==> src/rtl/audio_dac_pkg.sv <==
// Shared types, constants and helpers for the delta-sigma audio DAC back-end.
// Holds the quarter-wave sine table used by the built-in test tone generator.
package audio_dac_pkg;

    typedef logic signed [15:0] sample_t;

    localparam int INTEG_W       = 20;
    localparam int OSR_BASE      = 32;
    localparam int SINE_LUT_BITS = 6;

    typedef logic signed [INTEG_W-1:0] integ_t;
    typedef logic signed [INTEG_W+1:0] wide_t;

    localparam integ_t FB_POS    = integ_t'(32768);
    localparam integ_t FB_NEG    = -FB_POS;
    localparam integ_t INTEG_MAX = integ_t'({1'b0, {(INTEG_W-1){1'b1}}});
    localparam integ_t INTEG_MIN = integ_t'({1'b1, {(INTEG_W-1){1'b0}}});

    // round(32767 * sin(2*pi*k/256)) for k = 0..63
    localparam logic [14:0] SINE_LUT [2**SINE_LUT_BITS] = '{
        15'd0,     15'd804,   15'd1608,  15'd2411,  15'd3212,  15'd4011,  15'd4808,  15'd5602,
        15'd6392,  15'd7179,  15'd7962,  15'd8739,  15'd9512,  15'd10278, 15'd11039, 15'd11793,
        15'd12539, 15'd13278, 15'd14009, 15'd14732, 15'd15447, 15'd16151, 15'd16846, 15'd17530,
        15'd18204, 15'd18867, 15'd19519, 15'd20159, 15'd20787, 15'd21402, 15'd22005, 15'd22594,
        15'd23170, 15'd23731, 15'd24279, 15'd24811, 15'd25329, 15'd25832, 15'd26319, 15'd26790,
        15'd27245, 15'd27683, 15'd28105, 15'd28510, 15'd28898, 15'd29268, 15'd29621, 15'd29956,
        15'd30273, 15'd30571, 15'd30852, 15'd31113, 15'd31356, 15'd31580, 15'd31785, 15'd31971,
        15'd32137, 15'd32285, 15'd32412, 15'd32521, 15'd32609, 15'd32678, 15'd32728, 15'd32757
    };

    function automatic logic [7:0] osr_last(input logic [1:0] osr);
        return 8'((OSR_BASE << osr) - 1);
    endfunction

    function automatic integ_t sat_integ(input wide_t v);
        if (v > wide_t'(INTEG_MAX)) begin
            return INTEG_MAX;
        end else if (v < wide_t'(INTEG_MIN)) begin
            return INTEG_MIN;
        end
        return integ_t'(v);
    endfunction

endpackage

==> src/rtl/audio_dac_sinegen.sv <==
// Test tone source: 8-bit phase accumulator advanced on each sample tick,
// presents the sine of the phase it will step to so the top can latch it on the tick.
module audio_dac_sinegen
    import audio_dac_pkg::*;
(
    input  logic       i_clk,
    input  logic       i_rst_n,
    input  logic       i_tick,
    input  logic       i_en,
    input  logic [4:0] i_step,
    output sample_t    o_sample_next
);

    logic [7:0]  r_phase;
    logic [7:0]  w_phase_next;
    logic [1:0]  w_quad;
    logic [5:0]  w_idx;
    logic [5:0]  w_idx_mirror;
    logic [14:0] w_mag;
    sample_t     w_pos;

    assign w_phase_next = r_phase + {3'b000, i_step};
    assign w_quad       = w_phase_next[7:6];
    assign w_idx        = w_phase_next[5:0];
    assign w_idx_mirror = 6'd0 - w_idx;

    always_ff @(posedge i_clk) begin
        if (!i_rst_n) begin
            r_phase <= '0;
        end else if (i_tick && i_en) begin
            r_phase <= w_phase_next;
        end
    end

    // Odd quadrants read the table backwards; index 0 there is the peak, which the table lacks
    always_comb begin
        w_mag = SINE_LUT[w_idx];
        if (w_quad[0]) begin
            w_mag = (w_idx == 6'd0) ? 15'h7FFF : SINE_LUT[w_idx_mirror];
        end
    end

    assign w_pos         = sample_t'({1'b0, w_mag});
    assign o_sample_next = w_quad[1] ? -w_pos : w_pos;

endmodule

==> src/rtl/audio_dac.sv <==
// Audio DAC back-end: 16-sample write FIFO, sample-rate tick, volume shift and a
// 1st/2nd-order delta-sigma modulator producing a complementary 1-bit stream.
module audio_dac
    import audio_dac_pkg::*;
#(
    parameter int FIFO_DEPTH_LOG2 = 4
) (
    input  logic        clk_i,
    input  logic        rst_n_i,
    input  logic [15:0] fifo_i,
    input  logic        fifo_rdy_i,
    output logic        fifo_ack_o,
    output logic        fifo_full_o,
    output logic        fifo_empty_o,
    input  logic        mode_i,
    input  logic [3:0]  volume_i,
    input  logic [1:0]  osr_i,
    output logic        ds_o,
    output logic        ds_n_o,
    input  logic        tst_fifo_loop_i,
    input  logic        tst_sinegen_en_i,
    input  logic [4:0]  tst_sinegen_step_i
);

    localparam int AW    = FIFO_DEPTH_LOG2;
    localparam int CW    = FIFO_DEPTH_LOG2 + 1;
    localparam int DEPTH = 1 << FIFO_DEPTH_LOG2;

    // ---------------- sample tick ----------------
    logic [7:0] r_tick_cnt;
    logic [1:0] r_osr;
    logic       w_tick;

    assign w_tick = (r_tick_cnt == osr_last(r_osr));

    // A new oversampling ratio is only picked up as the counter wraps
    always_ff @(posedge clk_i) begin
        if (!rst_n_i) begin
            r_tick_cnt <= '0;
            r_osr      <= osr_i;
        end else if (w_tick) begin
            r_tick_cnt <= '0;
            r_osr      <= osr_i;
        end else begin
            r_tick_cnt <= r_tick_cnt + 8'd1;
        end
    end

    // ---------------- write FIFO ----------------
    sample_t         r_mem [DEPTH];
    logic [AW-1:0]   r_wr_ptr;
    logic [AW-1:0]   r_rd_ptr;
    logic [AW-1:0]   r_loop_ofs;
    logic [CW-1:0]   r_count;
    logic            r_ack;
    logic            r_empty;
    logic            r_full;
    logic            w_wr;
    logic            w_pop;
    logic            w_consume;
    logic [AW-1:0]   w_rd_addr;
    logic [AW-1:0]   w_loop_ofs_next;
    logic [CW-1:0]   w_count_next;

    // Host handshake (4-phase): host raises fifo_rdy_i with fifo_i valid; the sample is
    // written on the first edge with ack low and space free, ack then stays high until
    // the host drops fifo_rdy_i, and a new request is only taken once ack is low again.
    assign w_wr      = fifo_rdy_i && !r_ack && !r_full;
    assign w_pop     = w_tick && !tst_sinegen_en_i && !r_empty;
    assign w_consume = w_pop && !tst_fifo_loop_i;
    assign w_rd_addr = r_rd_ptr + r_loop_ofs;

    always_comb begin
        w_count_next = r_count;
        if (w_wr && !w_consume) begin
            w_count_next = r_count + CW'(1);
        end else if (!w_wr && w_consume) begin
            w_count_next = r_count - CW'(1);
        end
    end

    // Replay position walks the stored samples relative to the head and wraps at count
    always_comb begin
        w_loop_ofs_next = r_loop_ofs;
        if (!tst_fifo_loop_i) begin
            w_loop_ofs_next = '0;
        end else if (w_pop) begin
            if (({1'b0, r_loop_ofs} + CW'(1)) >= r_count) begin
                w_loop_ofs_next = '0;
            end else begin
                w_loop_ofs_next = r_loop_ofs + AW'(1);
            end
        end
    end

    always_ff @(posedge clk_i) begin
        if (w_wr) begin
            r_mem[r_wr_ptr] <= fifo_i;
        end
    end

    always_ff @(posedge clk_i) begin
        if (!rst_n_i) begin
            r_wr_ptr   <= '0;
            r_rd_ptr   <= '0;
            r_loop_ofs <= '0;
            r_count    <= '0;
            r_empty    <= 1'b1;
            r_full     <= 1'b0;
            r_ack      <= 1'b0;
        end else begin
            if (w_wr) begin
                r_wr_ptr <= r_wr_ptr + AW'(1);
            end
            if (w_consume) begin
                r_rd_ptr <= r_rd_ptr + AW'(1);
            end
            r_loop_ofs <= w_loop_ofs_next;
            r_count    <= w_count_next;
            r_empty    <= (w_count_next == '0);
            r_full     <= (w_count_next == CW'(DEPTH));
            if (w_wr) begin
                r_ack <= 1'b1;
            end else if (!fifo_rdy_i) begin
                r_ack <= 1'b0;
            end
        end
    end

    assign fifo_ack_o   = r_ack;
    assign fifo_empty_o = r_empty;
    assign fifo_full_o  = r_full;

    // ---------------- sample source ----------------
    sample_t w_sine_next;
    sample_t r_held;
    sample_t w_x;

    audio_dac_sinegen u_sinegen (
        .i_clk         (clk_i),
        .i_rst_n       (rst_n_i),
        .i_tick        (w_tick),
        .i_en          (tst_sinegen_en_i),
        .i_step        (tst_sinegen_step_i),
        .o_sample_next (w_sine_next)
    );

    // An empty FIFO on a tick keeps the last sample rather than dropping to zero
    always_ff @(posedge clk_i) begin
        if (!rst_n_i) begin
            r_held <= '0;
        end else if (w_tick && tst_sinegen_en_i) begin
            r_held <= w_sine_next;
        end else if (w_pop) begin
            r_held <= r_mem[w_rd_addr];
        end
    end

    assign w_x = r_held >>> volume_i;

    // ---------------- delta-sigma modulator ----------------
    integ_t r_i1;
    integ_t r_i2;
    logic   r_ds;
    logic   r_mode_d;
    integ_t w_fb;
    wide_t  w_sum1;
    wide_t  w_sum2;
    integ_t w_i1_next;
    integ_t w_i2_next;
    logic   w_mode_chg;

    assign w_fb       = r_ds ? FB_POS : FB_NEG;
    assign w_sum1     = wide_t'(r_i1) + wide_t'(w_x) - wide_t'(w_fb);
    assign w_i1_next  = sat_integ(w_sum1);
    assign w_sum2     = wide_t'(r_i2) + wide_t'(w_i1_next) - wide_t'(w_fb);
    assign w_i2_next  = sat_integ(w_sum2);
    assign w_mode_chg = (mode_i != r_mode_d);

    // The second integrator restarts from zero whenever the loop order is switched
    always_ff @(posedge clk_i) begin
        if (!rst_n_i) begin
            r_i1     <= '0;
            r_i2     <= '0;
            r_ds     <= 1'b0;
            r_mode_d <= mode_i;
        end else begin
            r_i1     <= w_i1_next;
            r_mode_d <= mode_i;
            if (w_mode_chg || !mode_i) begin
                r_i2 <= '0;
            end else begin
                r_i2 <= w_i2_next;
            end
            r_ds <= mode_i ? !w_i2_next[INTEG_W-1] : !w_i1_next[INTEG_W-1];
        end
    end

    assign ds_o   = r_ds;
    assign ds_n_o = ~r_ds;

endmodule

==> config.mk <==
export PLATFORM = ihp-sg13g2
export DESIGN_NAME = audio_dac
export DESIGN_NICKNAME = d
export VERILOG_FILES = /design/src/rtl/audio_dac_pkg.sv /design/src/rtl/audio_dac_sinegen.sv /design/src/rtl/audio_dac.sv
export SDC_FILE = /design/constraint.sdc
export NUM_CORES = 1
export LEC_CHECK = 0
export ABC_AREA = 1
export BUFFER_PORTS_ARGS = -buffer_cell sg13g2_buf_2
export CAP_MARGIN = 5
export CELL_PAD_IN_SITES_DETAIL_PLACEMENT = 0
export CELL_PAD_IN_SITES_GLOBAL_PLACEMENT = 1
export CORE_UTILIZATION = 40
export CTS_CLUSTER_SIZE = 7
export DETAILED_ROUTE_END_ITERATION = 10
export PLACE_DENSITY_LB_ADDON = 0.1
export SETUP_SLACK_MARGIN = 0.1
export SLEW_MARGIN = 5
export SYNTH_ARGS = -nofsm -noshare
export SYNTH_HDL_FRONTEND = slang
export SYNTH_HIERARCHICAL = 1
export SYNTH_SLANG_ARGS = --single-unit
==> constraint.sdc <==
create_clock -name clk_i -period 5.2 [get_ports clk_i]
set_input_delay 1.04 -clock clk_i [delete_from_list [all_inputs] [get_ports clk_i]]
set_output_delay 1.04 -clock clk_i [all_outputs]
set_load 0.01 [all_outputs]
# Yosys cells after proc, flatten, opt, wreduce, memory -nomap -nowiden
# Memories as Yosys holds them, arrays and structs flattened.
# Index checks and enable logic that the tools add are counted.
op_classes:
  add_sub_neg: 16
  magnitude_cmp: 7
  n_eq_ne: 5
  shift: 2
  mux: 30
  bitwise: 4
  n_reduce_logical: 25
ops:
  columns: ["operator", "count"]
  rows:
  - ["$mux 20", 7]
  - ["$mux 15", 6]
  - ["$mux 16", 3]
  - ["$gt 22x20->1 const B", 2]
  - ["$lt 22x20->1 const B", 2]
  - ["$sub 21x20->22", 2]
  - ["$add 20x16->21", 1]
  - ["$add 20x20->21", 1]
  - ["$neg 15->16", 1]
  - ["$sshr 16x4->16", 1]
  - ["$ge 7x7->1 const B", 2]
  - ["$not 6->7", 2]
  - ["$add 4x1->4 const B", 3]
  - ["$logic_not 1->1", 10]
  - ["$mux 5", 2]
  - ["$mux 1", 9]
  - ["$add 8x1->8 const B", 1]
  - ["$add 8x5->8", 1]
  - ["$eq 8x8->1", 1]
  - ["$logic_and 1x1->1", 8]
  - ["$shl 6x2->8 const A", 1]
  - ["$sub 8x2->8 const B", 1]
  - ["$logic_not 6->1", 1]
  - ["$sub 1x6->6 const A", 1]
  - ["other kinds (16)", 20]
word_totals:
  register_bits: 96
  ram_bits: 256
  rom_bits: 1920
  input_bits: 33
  out_inout_bits: 5
  elab_cells: 107
  mem_count: 3
memory_table:
  columns: ["name", "words", "word_bits", "read_ports", "rd_ports_with_merged_regs", "write_ports", "line_no", "rtl"]
  rows:
  - ["(no name shown)", 64, 15, 1, 0, 0, "audio_dac_sinegen.sv:37", "w_mag = SINE_LUT[w_idx];"]
  - ["(no name shown)", 64, 15, 1, 0, 0, "audio_dac_sinegen.sv:39", "w_mag = (w_idx == 6'd0) ? 15'h7FFF : SINE_LUT[w_idx_mirror];"]
  - ["r_mem", 16, 16, 1, 0, 1, "audio_dac.sv:50", "sample_t r_mem [DEPTH];"]

# Logic depth before layout (Yosys ltp)
# Gate-level depths: netlist of run 1.
depth:
  depth_word: 15
  mapped_depth: 68
  ltp_nobuf: 63

# Hierarchy
# The synthesis of run 1 kept the hierarchy.
by_module_without_submodules:
  columns: ["module", "n_inst", "cells_per_inst", "area_each_um2", "seq_area_each_um2"]
  rows:
  - ["audio_dac", 1, 2439, 35014.2, 16852.1]
  - ["audio_dac_sinegen", 1, 599, 5295.9, 391.9]

# Worst setup path after synthesis of run 1
# No wires, ideal clock.
synth_timing:
  path_kind: "in2reg"
  from: "input port volume_i[0]"
  to: "register r_i2[10]"
  setup_ns: 0.132
  arrival_time_ns: 5.136
  required_time_ns: 5.068
  path_slack_ns: -0.067
  stages: 61
  n_path_buf: 5
  path_cell_list: "buf_16 inv_8 buf_16 nand2_2 nand3_1 nand2_2 nand2_2 nand3_1 nand3_1 nand2_2 nor2b_2 o21ai_1 nand2_2 nand2_2 nand2_2 nand2_2 nand2_2 nand2_2 [... 25 more ...] nand2_2 nand3_1 nand2_2 nand3_1 nand2_2 nand2_2 nand2_2 nand2_2 nand2_2 nand2_2 nand2_2 nand3_1 nand2_2 nand2_2 o21ai_1 buf_8 buf_16 a21oi_2"
synth_between:
  elab_chain_cells: 13
  elab_cells_between_ends: 17
  cone_classes: "add/sub (4); order compare (4); shift (1); mux (8)"
synth_lines:
  columns: ["item", "line_no", "rtl"]
  rows:
  - ["from (decl)", "audio_dac.sv:16", "input logic [3:0] volume_i,"]
  - ["$sshr 16x4->16 *", "audio_dac.sv:159", "assign w_x = r_held >>> volume_i;"]
  - ["$add 20x16->21 *", "audio_dac.sv:174", "assign w_sum1 = wide_t'(r_i1) + wide_t'(w_x) - wide_t'(w_fb);"]
  - ["$sub 21x20->22 *", "audio_dac.sv:174", null]
  - ["$lt 22x20->1", "audio_dac_pkg.sv:38", "end else if (v < wide_t'(INTEG_MIN)) begin"]
  - ["$mux 1", "audio_dac_pkg.sv:38", null]
  - ["$mux 1", "audio_dac_pkg.sv:36", "if (v > wide_t'(INTEG_MAX)) begin"]
  - ["$mux 20 *", "audio_dac_pkg.sv:41", "return integ_t'(v);"]
  - ["$add 20x20->21 *", "audio_dac.sv:176", "assign w_sum2 = wide_t'(r_i2) + wide_t'(w_i1_next) - wide_t'(w_fb);"]
  - ["$sub 21x20->22 *", "audio_dac.sv:176", null]
  - ["$lt 22x20->1", "audio_dac_pkg.sv:38", null]
  - ["$mux 1", "audio_dac_pkg.sv:38", null]
  - ["$mux 1", "audio_dac_pkg.sv:36", null]
  - ["$mux 20 *", "audio_dac_pkg.sv:41", null]
  - ["to (signal assigned)", "audio_dac.sv:193", "r_i2 <= w_i2_next;"]
  - ["to (decl)", "audio_dac.sv:163", "integ_t r_i2;"]
# Every way passes the cells marked *; elsewhere a longest branch is shown, timed or not.
# A chain may end at the register's enable or synchronous reset.

# Worst setup path after layout of run 1
layout_timing:
  from: "input port volume_i[0]"
  to: "register r_i2[5]"
# Same word-level chain as after synthesis.

==> impl_metrics.tcl, run 1 <==
set metrics [dict create \
    setup_viol 21 \
    drive_above_1_share 0.0732 \
    vias 22200 \
    nets 3993 \
    wl_per_cell_um 23.2 \
    synth.avg_cell_area_um2 13.3 \
    core_mm2 0.0994 \
    synth_seq_cells 352 \
    grt_pass1_wl_mm 143 \
    ys_warn_count 4 \
    wl_metal3_mm 40.7 \
    final_max_slew_viol_count 0 \
    drc_errors 0 \
    violations "negative setup slack" \
    cts_sinks 352 \
    grt_pass1_vias 22300 \
    switchingPower_uw 4040 \
    crit_type "input pin to flop" \
    p_clk_frac 0.215 \
    ios 38 \
    p_int_uw 8650 \
    tightest_slew_ps 565 \
    num_antenna_cells 0 \
    hold_violations 0 \
    synthCells 3038 \
    synthTopCellsByArea "dfrbpq_1, nand2_1, o21ai_1" \
    cts_buffer_depth 3 \
    drv_cap 0 \
    die_height_um 352 \
    rsz0062_at_grt "yes" \
    dp_slack_ps -540 \
    reg2reg_depth 67 \
    rows 83 \
    fill_cells 6014 \
    comb_power_share 0.461 \
    place_inst 3645 \
    hpwl_mm 67.9 \
    finalCritPeriodShare 1.12 \
    crit_path_end_kind "flop" \
    routed_wirelength_mm 91.8 \
    critPathMaxStageDelay_ps 140 \
    grt_usage 0.0956 \
    nWellTaps 0 \
    htree_num_levels 3 \
    critPathLaunch "volume_i[0]" \
    yosysMostFrequentCell "nand2_1" \
    numPortBuffers 37 \
    final.setup.tns_ps -11360 \
    hp-class "flop to flop" \
    slowest_stage "nand3_1" \
    finalNonFillerCells 3964 \
    power.density_mw_per_mm2 255 \
    ys_seq_area_frac 0.428 \
    path_buf_inv 46 \
    globalplace.congestion 0.510 \
    worst-path-stages 70 \
    clock_latency_ps 290 \
    crit_top_cell "buf_1" \
    drv_fanout 0 \
    reg2reg_from "r_held[15]" \
    worstPathRequired_ps 5360 \
    relSlewSlack 0.775 \
    fin_crit_ps 5840 \
    drt-metal2-wl_mm 46.2 \
    avgViaCountPerCell 5.60 \
    synth_area_mm2 0.0403 \
    fp.dieW_um 352 \
    first_pass_iters 5 \
    fmax_mhz 171 \
    cts.reportedPaths.clkPinSlew_ps 20 \
    die-area_mm2 0.124 \
    outcome "complete, but fails checks" \
    dr_wl_metal4_mm 4.73 \
    hp-start "r_tick_cnt[0]" \
    syn2layout_area_growth_pct 23.4 \
    hold-path-cell-count 1 \
    first_iter_violations 1110 \
    cts_made_buffers 60 \
    antenna_found_initial 0 \
    grt_overflow 0 \
    swShare 0.319 \
    cts_tree "built" \
    ant_nets 0 \
    fin_ws_ps -642 \
    initial_core_util 0.406 \
    cp_top_family "buffers and inverters" \
    synthTopCellsByCount "nand2_1, o21ai_1, dfrbpq_1" \
    cp_max_fo 8 \
    yosys.area.top_type "dfrbpq_1" \
    seq_power_share 0.324 \
    peakVddDrop_v 0.0191 \
    p_leak_uw 3.32 \
    worstSetupStartpointType "input pin" \
    clock-root-buffer "buf_16" \
    fin_skew_ps 8.07 \
    grt_max_degree 9 \
    synth_ff_type "dfrbpq_1" \
    cp.arrival_ps 6000 \
    synth.distinct_cells 35 \
    synth.top_cell.area_share 0.428 \
]
==> sequential cells by signal (all words and copies together) (netlist names), 5 cells and up <==
register	cells
r_i1	20
r_i2	20
r_mem	256
u_sinegen/r_phase	8
r_count	5
r_tick_cnt	8
r_held	16
==> kinds of logic after synthesis <==
group / share of synthesized area
and+or+nand+nor: 0.285
muxes: 0.00720
other: 0.000360
buffers and inverters: 0.0732
xor gates and xnor gates: 0.0328
DFF: 0.428
AOI/OAI and AO/OA: 0.174
==> worst reg2reg max path, delay by kind of cell, from the launching register on <==
kind                      cells  stage delay, ps
buffers and inverters        43            3040
and+or+nand+nor              21            1500
DFF                           1             260
AOI/OAI and AO/OA             2             190
xor gates and xnor gates      1             130
==> per-layer routing <==
| layer | track usage | vias up | share of wire |
|---|---|---|---|
| Metal1 | - | 11700 | - |
| Metal2 | 0.226 | 9909 | 0.50 |
| Metal3 | 0.156 | 623 | 0.44 |
| Metal4 | 0.00671 | 16 | 0.052 |
| Metal5 | 0 | - | 0.0013 |
==> layout by cell type, fill, tap and decap left out, drive strengths merged <==
cell type | Yosys | routed
xor2 | 53 | 53
mux2 | 16 | 16
nor4 | 2 | 2
nor2b | 155 | 155
a221oi | 9 | 9
nand2 | 710 | 710
a22oi | 12 | 12
and3 | 1 | 1
nand3 | 155 | 155
o21ai | 454 | 454
a21oi | 271 | 271
and2 | 56 | 56
xnor2 | 38 | 38
nand2b | 38 | 38
nand3b | 7 | 7
buf | 210 | 786
inv | 191 | 191
nor2 | 256 | 256
a21o | 9 | 9
nand4 | 4 | 4
or2 | 4 | 4
tiehi | 2 | 352
dfrbpq | 352 | 352
nor3 | 33 | 33
==> power by group through the flow <==
| stage | clock network, uW | registers, uW | logic [uW] |
|---|---|---|---|
| final | 2720 | 4120 | 5850 |
| after global routing | 2860 | 4130 | 6450 |
| after floorplan | 0 | 4120 | 3220 |
| after global placement | 0 | 4140 | 4390 |
| after detailed placement | 0 | 4140 | 4440 |
| after CTS | 2750 | 4120 | 5290 |
==> path summary, 6_finish.rpt <==
kind | to | slack (ps)
max reg2reg | r_i2[5] | -40
min reg2reg | r_tick_cnt[0] | 270
max | r_i2[5] | -640
min | r_tick_cnt[0] | 270
==> timing repair <==
| item | CTS | global route |
|---|---|---|
| setup endpoints to repair | 21 | 21 |
| setup buffers | 231 | 22 |
| hold buffers | 0 | 0 |
| resized for setup | 21 | 50 |
| pin swaps | 19 | 30 |
==> stage by stage <==
| stage | util | instance area, um2 | hold WS, ps | power, uW |
|---|---|---|---|---|
| 2_1_floorplan | - | 42900 | 246 | 7330 |
| 6_report | 0.500 | 49700 | 271 | 12700 |
| 5_1_grt | 0.500 | 49700 | 287 | 13400 |
| 4_1_cts | 0.497 | 49400 | 273 | 12200 |
| 3_3_place_gp | 0.449 | 44600 | 255 | 8520 |
| 3_5_place_dp | 0.449 | 44600 | 265 | 8580 |
==> area by class of cell <==
| class | instances | area, um2 | share of cell area |
|---|---|---|---|
| clock buffer | 66 | 2990 | 0.0602 |
| inverter | 191 | 1100 | 0.0221 |
| multi-input combinational | 2283 | 20200 | 0.407 |
| sequential | 352 | 17200 | 0.347 |
| tie | 352 | 2550 | 0.0514 |
| timing repair buffer | 720 | 5610 | 0.113 |
(Power assumes the default switching activity.)
==> inputs of run 2 (changes only) <==
CELL_PAD_IN_SITES_DETAIL_PLACEMENT = 2   (was 0)
CELL_PAD_IN_SITES_GLOBAL_PLACEMENT = 2   (was 1)
CORE_UTILIZATION = 37   (was 40)
==> run 2 against run 1 <==
Global-route usage is 3.7 points higher. The flow still finishes with violations (negative setup slack). Utilization decreased by 2.0 points. Hold slack improved by 2.4 ps. Die area rose by 7.3%. Sequential cell count is the same. Routed wire length grew 64%. Sequential power hardly changed. Highest routed layer unchanged. Count of clock-buffer cells in the layout unchanged. Non-clock buffer count grew 178. Fmax decreased by 19%. Total power increased by 28%.
==> impl_metrics.tcl, run 2 (synthesized netlist as in run 1, its figures left out) <==
set metrics [dict create \
    slowest_stage "nand3_1" \
    mostFrequentLayoutCell "buf_1" \
    cts_sinks 352 \
    numPortBuffers 37 \
    grt_overflow 0 \
    routed_wirelength_mm 150 \
    finalNonFillerCells 4142 \
    power.density_mw_per_mm2 315 \
    final.setup.tns_ps -40690 \
    nWellTaps 0 \
    dr_wl_metal4_mm 21.5 \
    ios 38 \
    fin_crit_ps 7220 \
    drv_cap 0 \
    grt_pass1_vias 25800 \
    crit_path_end_kind "flop" \
    vias 26400 \
    fmax_mhz 139 \
    first_pass_iters 7 \
    num_antenna_cells 0 \
    grt_max_degree 9 \
    die_height_um 365 \
    top_layer "Metal5" \
    layout_common_cells "buf_1, nand2_1, o21ai_1" \
    drt-metal2-wl_mm 77.6 \
    worstSetupStartpointType "input pin" \
    clock_latency_ps 320 \
    hpwl_mm 80.5 \
    cp_top_family "buffers and inverters" \
    globalplace.congestion 0.501 \
    cp_max_fo 8 \
    grt_usage 0.132 \
    register_area_mm2 0.0172 \
    setup_viol 26 \
    wl_metal3_mm 50.7 \
    htree_num_levels 3 \
    fill_cells 7356 \
    avgViaCountPerCell 6.37 \
    fp.dieW_um 365 \
    ant_nets 0 \
    cts_tree "built" \
    path_buf_inv 39 \
    rsz0062_at_grt "yes" \
    place_inst 3654 \
    multiInputGateArea_mm2 0.0204 \
    wl_per_cell_um 36.2 \
    tightest_slew_ps 681 \
    syn2layout_area_growth_pct 27.9 \
    hp-class "flop to flop" \
    fin_ws_ps -2020 \
    hold_violations 0 \
    drc_errors 0 \
    initial_core_util 0.376 \
    fin_util 0.481 \
    rows 86 \
    violations "negative setup slack" \
    finalPower_uw 16200 \
    antenna_found_initial 0 \
    peakVddDrop_v 0.0149 \
    worstPathRequired_ps 5360 \
    first_iter_violations 2194 \
    critPathMaxStageDelay_ps 190 \
    outcome "complete, but fails checks" \
    clock-root-buffer "buf_16" \
    drive_above_1_share 0.0874 \
    finalCritPeriodShare 1.39 \
    cts.reportedPaths.clkPinSlew_ps 30 \
    largest_reg_flops 256 \
    largest-register "r_mem" \
    final_max_slew_viol_count 0 \
    cp.arrival_ps 7380 \
    crit_type "input pin to flop" \
    timing.hold.ws_ps 274 \
    cts_buffer_depth 3 \
    relSlewSlack 0.728 \
    nets 4171 \
    die-area_mm2 0.133 \
    grt_pass1_wl_mm 202 \
    core_mm2 0.107 \
    reg_top3 "r_mem x256, r_i1 x20, r_i2 x20" \
    fin_skew_ps 29.5 \
    p_leak_uw 3.64 \
    crit_top_cell "buf_1" \
    drv_fanout 0 \
    cts_made_buffers 60 \
]
-- run 2: changes by cell type in the layout (fill, tap and decap cells not counted), moves of 4 or more --
cell     before  now
nand2_1     618  599
buf_1       632  773
nand2_2      92  111
nor2_1      243  238
buf_2        71   88
buf_8        11   30
nor2b_1     150  146
nor2b_2       5    9
nor2_2       13   18
-- run 2: per-layer routing --
layer   vias up  GRT usage
Metal5        -          0
Metal4       70     0.0401
Metal3     1630      0.162
Metal2    12600      0.349
Metal1    12000          -
-- run 2: area by class of cell --
cell class,count,area share
multi-input combinational,2283,0.395
sequential,352,0.335
timing repair buffer,898,0.141
clock buffer,66,0.0581
tie,352,0.0496
inverter,191,0.0216
-- run 2: power by group --
part	switching (uW)	internal [uW]
logic	5300	3950
registers	117	4030
clock network	969	1840
-- run 2: worst paths after layout --
path / from / endpoint / slack, ps / depth (start not counted)
min: r_tick_cnt[0] / r_tick_cnt[0] / 270 / 1
max: volume_i[0] / r_i2[14] / -2020 / 66
max reg2reg: r_held[14] / r_i2[14] / -1490 / 65
min reg2reg: r_tick_cnt[0] / r_tick_cnt[0] / 270 / 1
-- run 2: what timing repair did --
action                                  in CTS  in global routing
setup buffers                              360                 63
hold buffers                                 0                  0
gates resized for setup                     28                126
endpoints found under the setup margin      21                 33
pin swaps                                   36                 53
-- run 2: metrics by stage --
| step | setup WS, ps | instance area, um2 |
|---|---|---|
| floorplan | -62.2 | 42900 |
| global placement | -354 | 44700 |
| detailed placement | -727 | 44700 |
| CTS | -127 | 50500 |
| global route | -2130 | 51500 |
| finish | -2020 | 51500 |
==> inputs of run 3 (changes only) <==
CORE_UTILIZATION = 40   (was 37)
clock period = 8.6 ns   (was 5.2 ns; I/O delays follow)
==> run 3 against run 2 <==
The run now ends clean. Routed wire length shrank 33%. First-iteration DRC count shrank 58%. Clock power shrank 41%. Sequential share of layout area grew 4.0 points. Highest routed layer unchanged.
==> impl_metrics.tcl, run 3 (synthesized netlist as in run 1, its figures left out) <==
set metrics [dict create \
    finalNonFillerCells 3512 \
    dp_slack_ps 919 \
    crit_type "input pin to flop" \
    grt_overflow 0 \
    top_layer "Metal5" \
    hp-class "flop to flop" \
    fin_ws_ps 1120 \
    die_height_um 352 \
    cp.arrival_ps 7640 \
    hold_buffers 0 \
    switchingPower_uw 2080 \
    layout_common_cells "nand2_1, o21ai_1, dfrbpq_1, tiehi, a21oi_1" \
    cts_tree "built" \
    final_max_slew_viol_count 0 \
    p_leak_uw 3.46 \
    hpwl_mm 79.1 \
    cts_made_buffers 60 \
    wl_metal3_mm 42.7 \
    relSlewSlack 0.717 \
    fmax_mhz 134 \
    first_iter_violations 930 \
    cp_max_fo 8 \
    p_int_uw 4400 \
    numPortBuffers 37 \
    hold_violations 0 \
    drive_above_1_share 0.0584 \
    grt_pass1_vias 22500 \
    dr_wl_metal4_mm 1.83 \
    worstSetupStartpointType "input pin" \
    globalplace.congestion 0.493 \
    place_inst 3446 \
    routed_wirelength_mm 99.9 \
    setup_viol 0 \
    mostFrequentLayoutCell "nand2_1" \
    first_pass_iters 5 \
    drt-metal2-wl_mm 55.2 \
    largest-register "r_mem" \
    rows 83 \
    finalCritPeriodShare 0.870 \
    peakVddDrop_v 0.00489 \
    fin_skew_ps 11.0 \
    cts_sinks 352 \
    fill_cells 6745 \
    die-area_mm2 0.124 \
    outcome "finished clean" \
    p_clk_frac 0.255 \
    cts_setup_buffers 0 \
    final.setup.tns_ps 0 \
    rsz0062_at_grt "no" \
    seq_power_share 0.384 \
    swShare 0.321 \
    tightest_slew_ps 709 \
    htree_num_levels 3 \
    power.density_mw_per_mm2 141 \
    critPathMaxStageDelay_ps 280 \
    post_cts_resized 0 \
    slowest_stage "buf_1" \
    comb_power_share 0.361 \
    largest_reg_flops 256 \
    worstPathRequired_ps 8750 \
    grt_pass1_wl_mm 157 \
    drc_errors 0 \
    grt_usage 0.106 \
    reg_top3 "r_mem x256, r_i1 x20, r_i2 x20" \
    nets 3541 \
    clock-root-buffer "buf_16" \
    drv_fanout 0 \
    crit_top_cell "nand2_2" \
    num_antenna_cells 0 \
    antenna_found_initial 0 \
    fp.dieW_um 352 \
    initial_core_util 0.406 \
    fin_crit_ps 7480 \
    ant_nets 0 \
    clock_latency_ps 300 \
    cts_buffer_depth 3 \
    nWellTaps 0 \
    ios 38 \
    crit_path_end_kind "flop" \
    cts.reportedPaths.clkPinSlew_ps 20 \
    avgViaCountPerCell 5.91 \
    syn2layout_area_growth_pct 14.1 \
    core_mm2 0.0994 \
    wl_per_cell_um 28.4 \
    drv_cap 0 \
    grt_max_degree 9 \
    vias 20700 \
]
[run 3: cell count changes in the layout (fill, tap and decap cells not counted), moves of 5 or more]
cell | previous run | this run
a21oi_1 | 252 | 260
a21oi_2 | 19 | 11
buf_1 | 773 | 231
buf_2 | 88 | 37
buf_4 | 5 | 0
buf_8 | 30 | 0
nand2_1 | 599 | 640
nand2_2 | 111 | 70
nor2_1 | 238 | 247
nor2_2 | 18 | 9
nor2b_1 | 146 | 152
nor2b_2 | 9 | 3
[run 3: path summary, 6_finish.rpt]
check | from | endpoint | slack, ps | cells after the start
min reg2reg | r_tick_cnt[0] | r_tick_cnt[0] | 270 | 1
max reg2reg | r_held[15] | r_i2[7] | 2720 | 55
min | r_tick_cnt[0] | r_tick_cnt[0] | 270 | 1
max | volume_i[0] | r_i2[7] | 1120 | 60
[run 3: per-layer routing]
metal	global-route usage	vias up
Metal2	0.267	9719
Metal5	0	-
Metal1	-	10800
Metal4	0.000442	6
Metal3	0.164	267
[run 3: through the flow]
step / util / instance area, um2 / total power, uW / hold slack [ps]
finish: 0.463 / 46000 / 6490 / 272
CTS: 0.463 / 46000 / 6520 / 273
detailed placement: 0.433 / 43000 / 4830 / 268
global placement: 0.433 / 43000 / 4700 / 258
global route: 0.463 / 46000 / 6870 / 281
floorplan: - / 42900 / 4430 / 246
[run 3: power by group through the flow]
stage / combinational [uW] / sequential [uW] / clock [uW]
6_report: 2340 / 2490 / 1660
5_1_grt: 2640 / 2500 / 1740
4_1_cts: 2360 / 2490 / 1670
3_5_place_dp: 2330 / 2510 / 0
3_3_place_gp: 2200 / 2500 / 0
2_1_floorplan: 1940 / 2490 / 0
[run 3: area by class of cell]
cell class | count | area, um2 | area share
clock buffers | 66 | 2990 | 0.0651
inverters | 191 | 1080 | 0.0235
multi-input cells | 2283 | 20100 | 0.437
flip-flops and latches | 352 | 17200 | 0.375
tie cells | 352 | 2550 | 0.0556
repair buffers | 268 | 2010 | 0.0438
[run 3: worst max-delay path, delay by kind of cell]
| kind | cells | cell delay, ps |
|---|---|---|
| AND/OR/NAND/NOR | 50 | 4140 |
| buffers and inverters | 7 | 1240 |
| AO/OA/AOI/OAI | 3 | 520 |
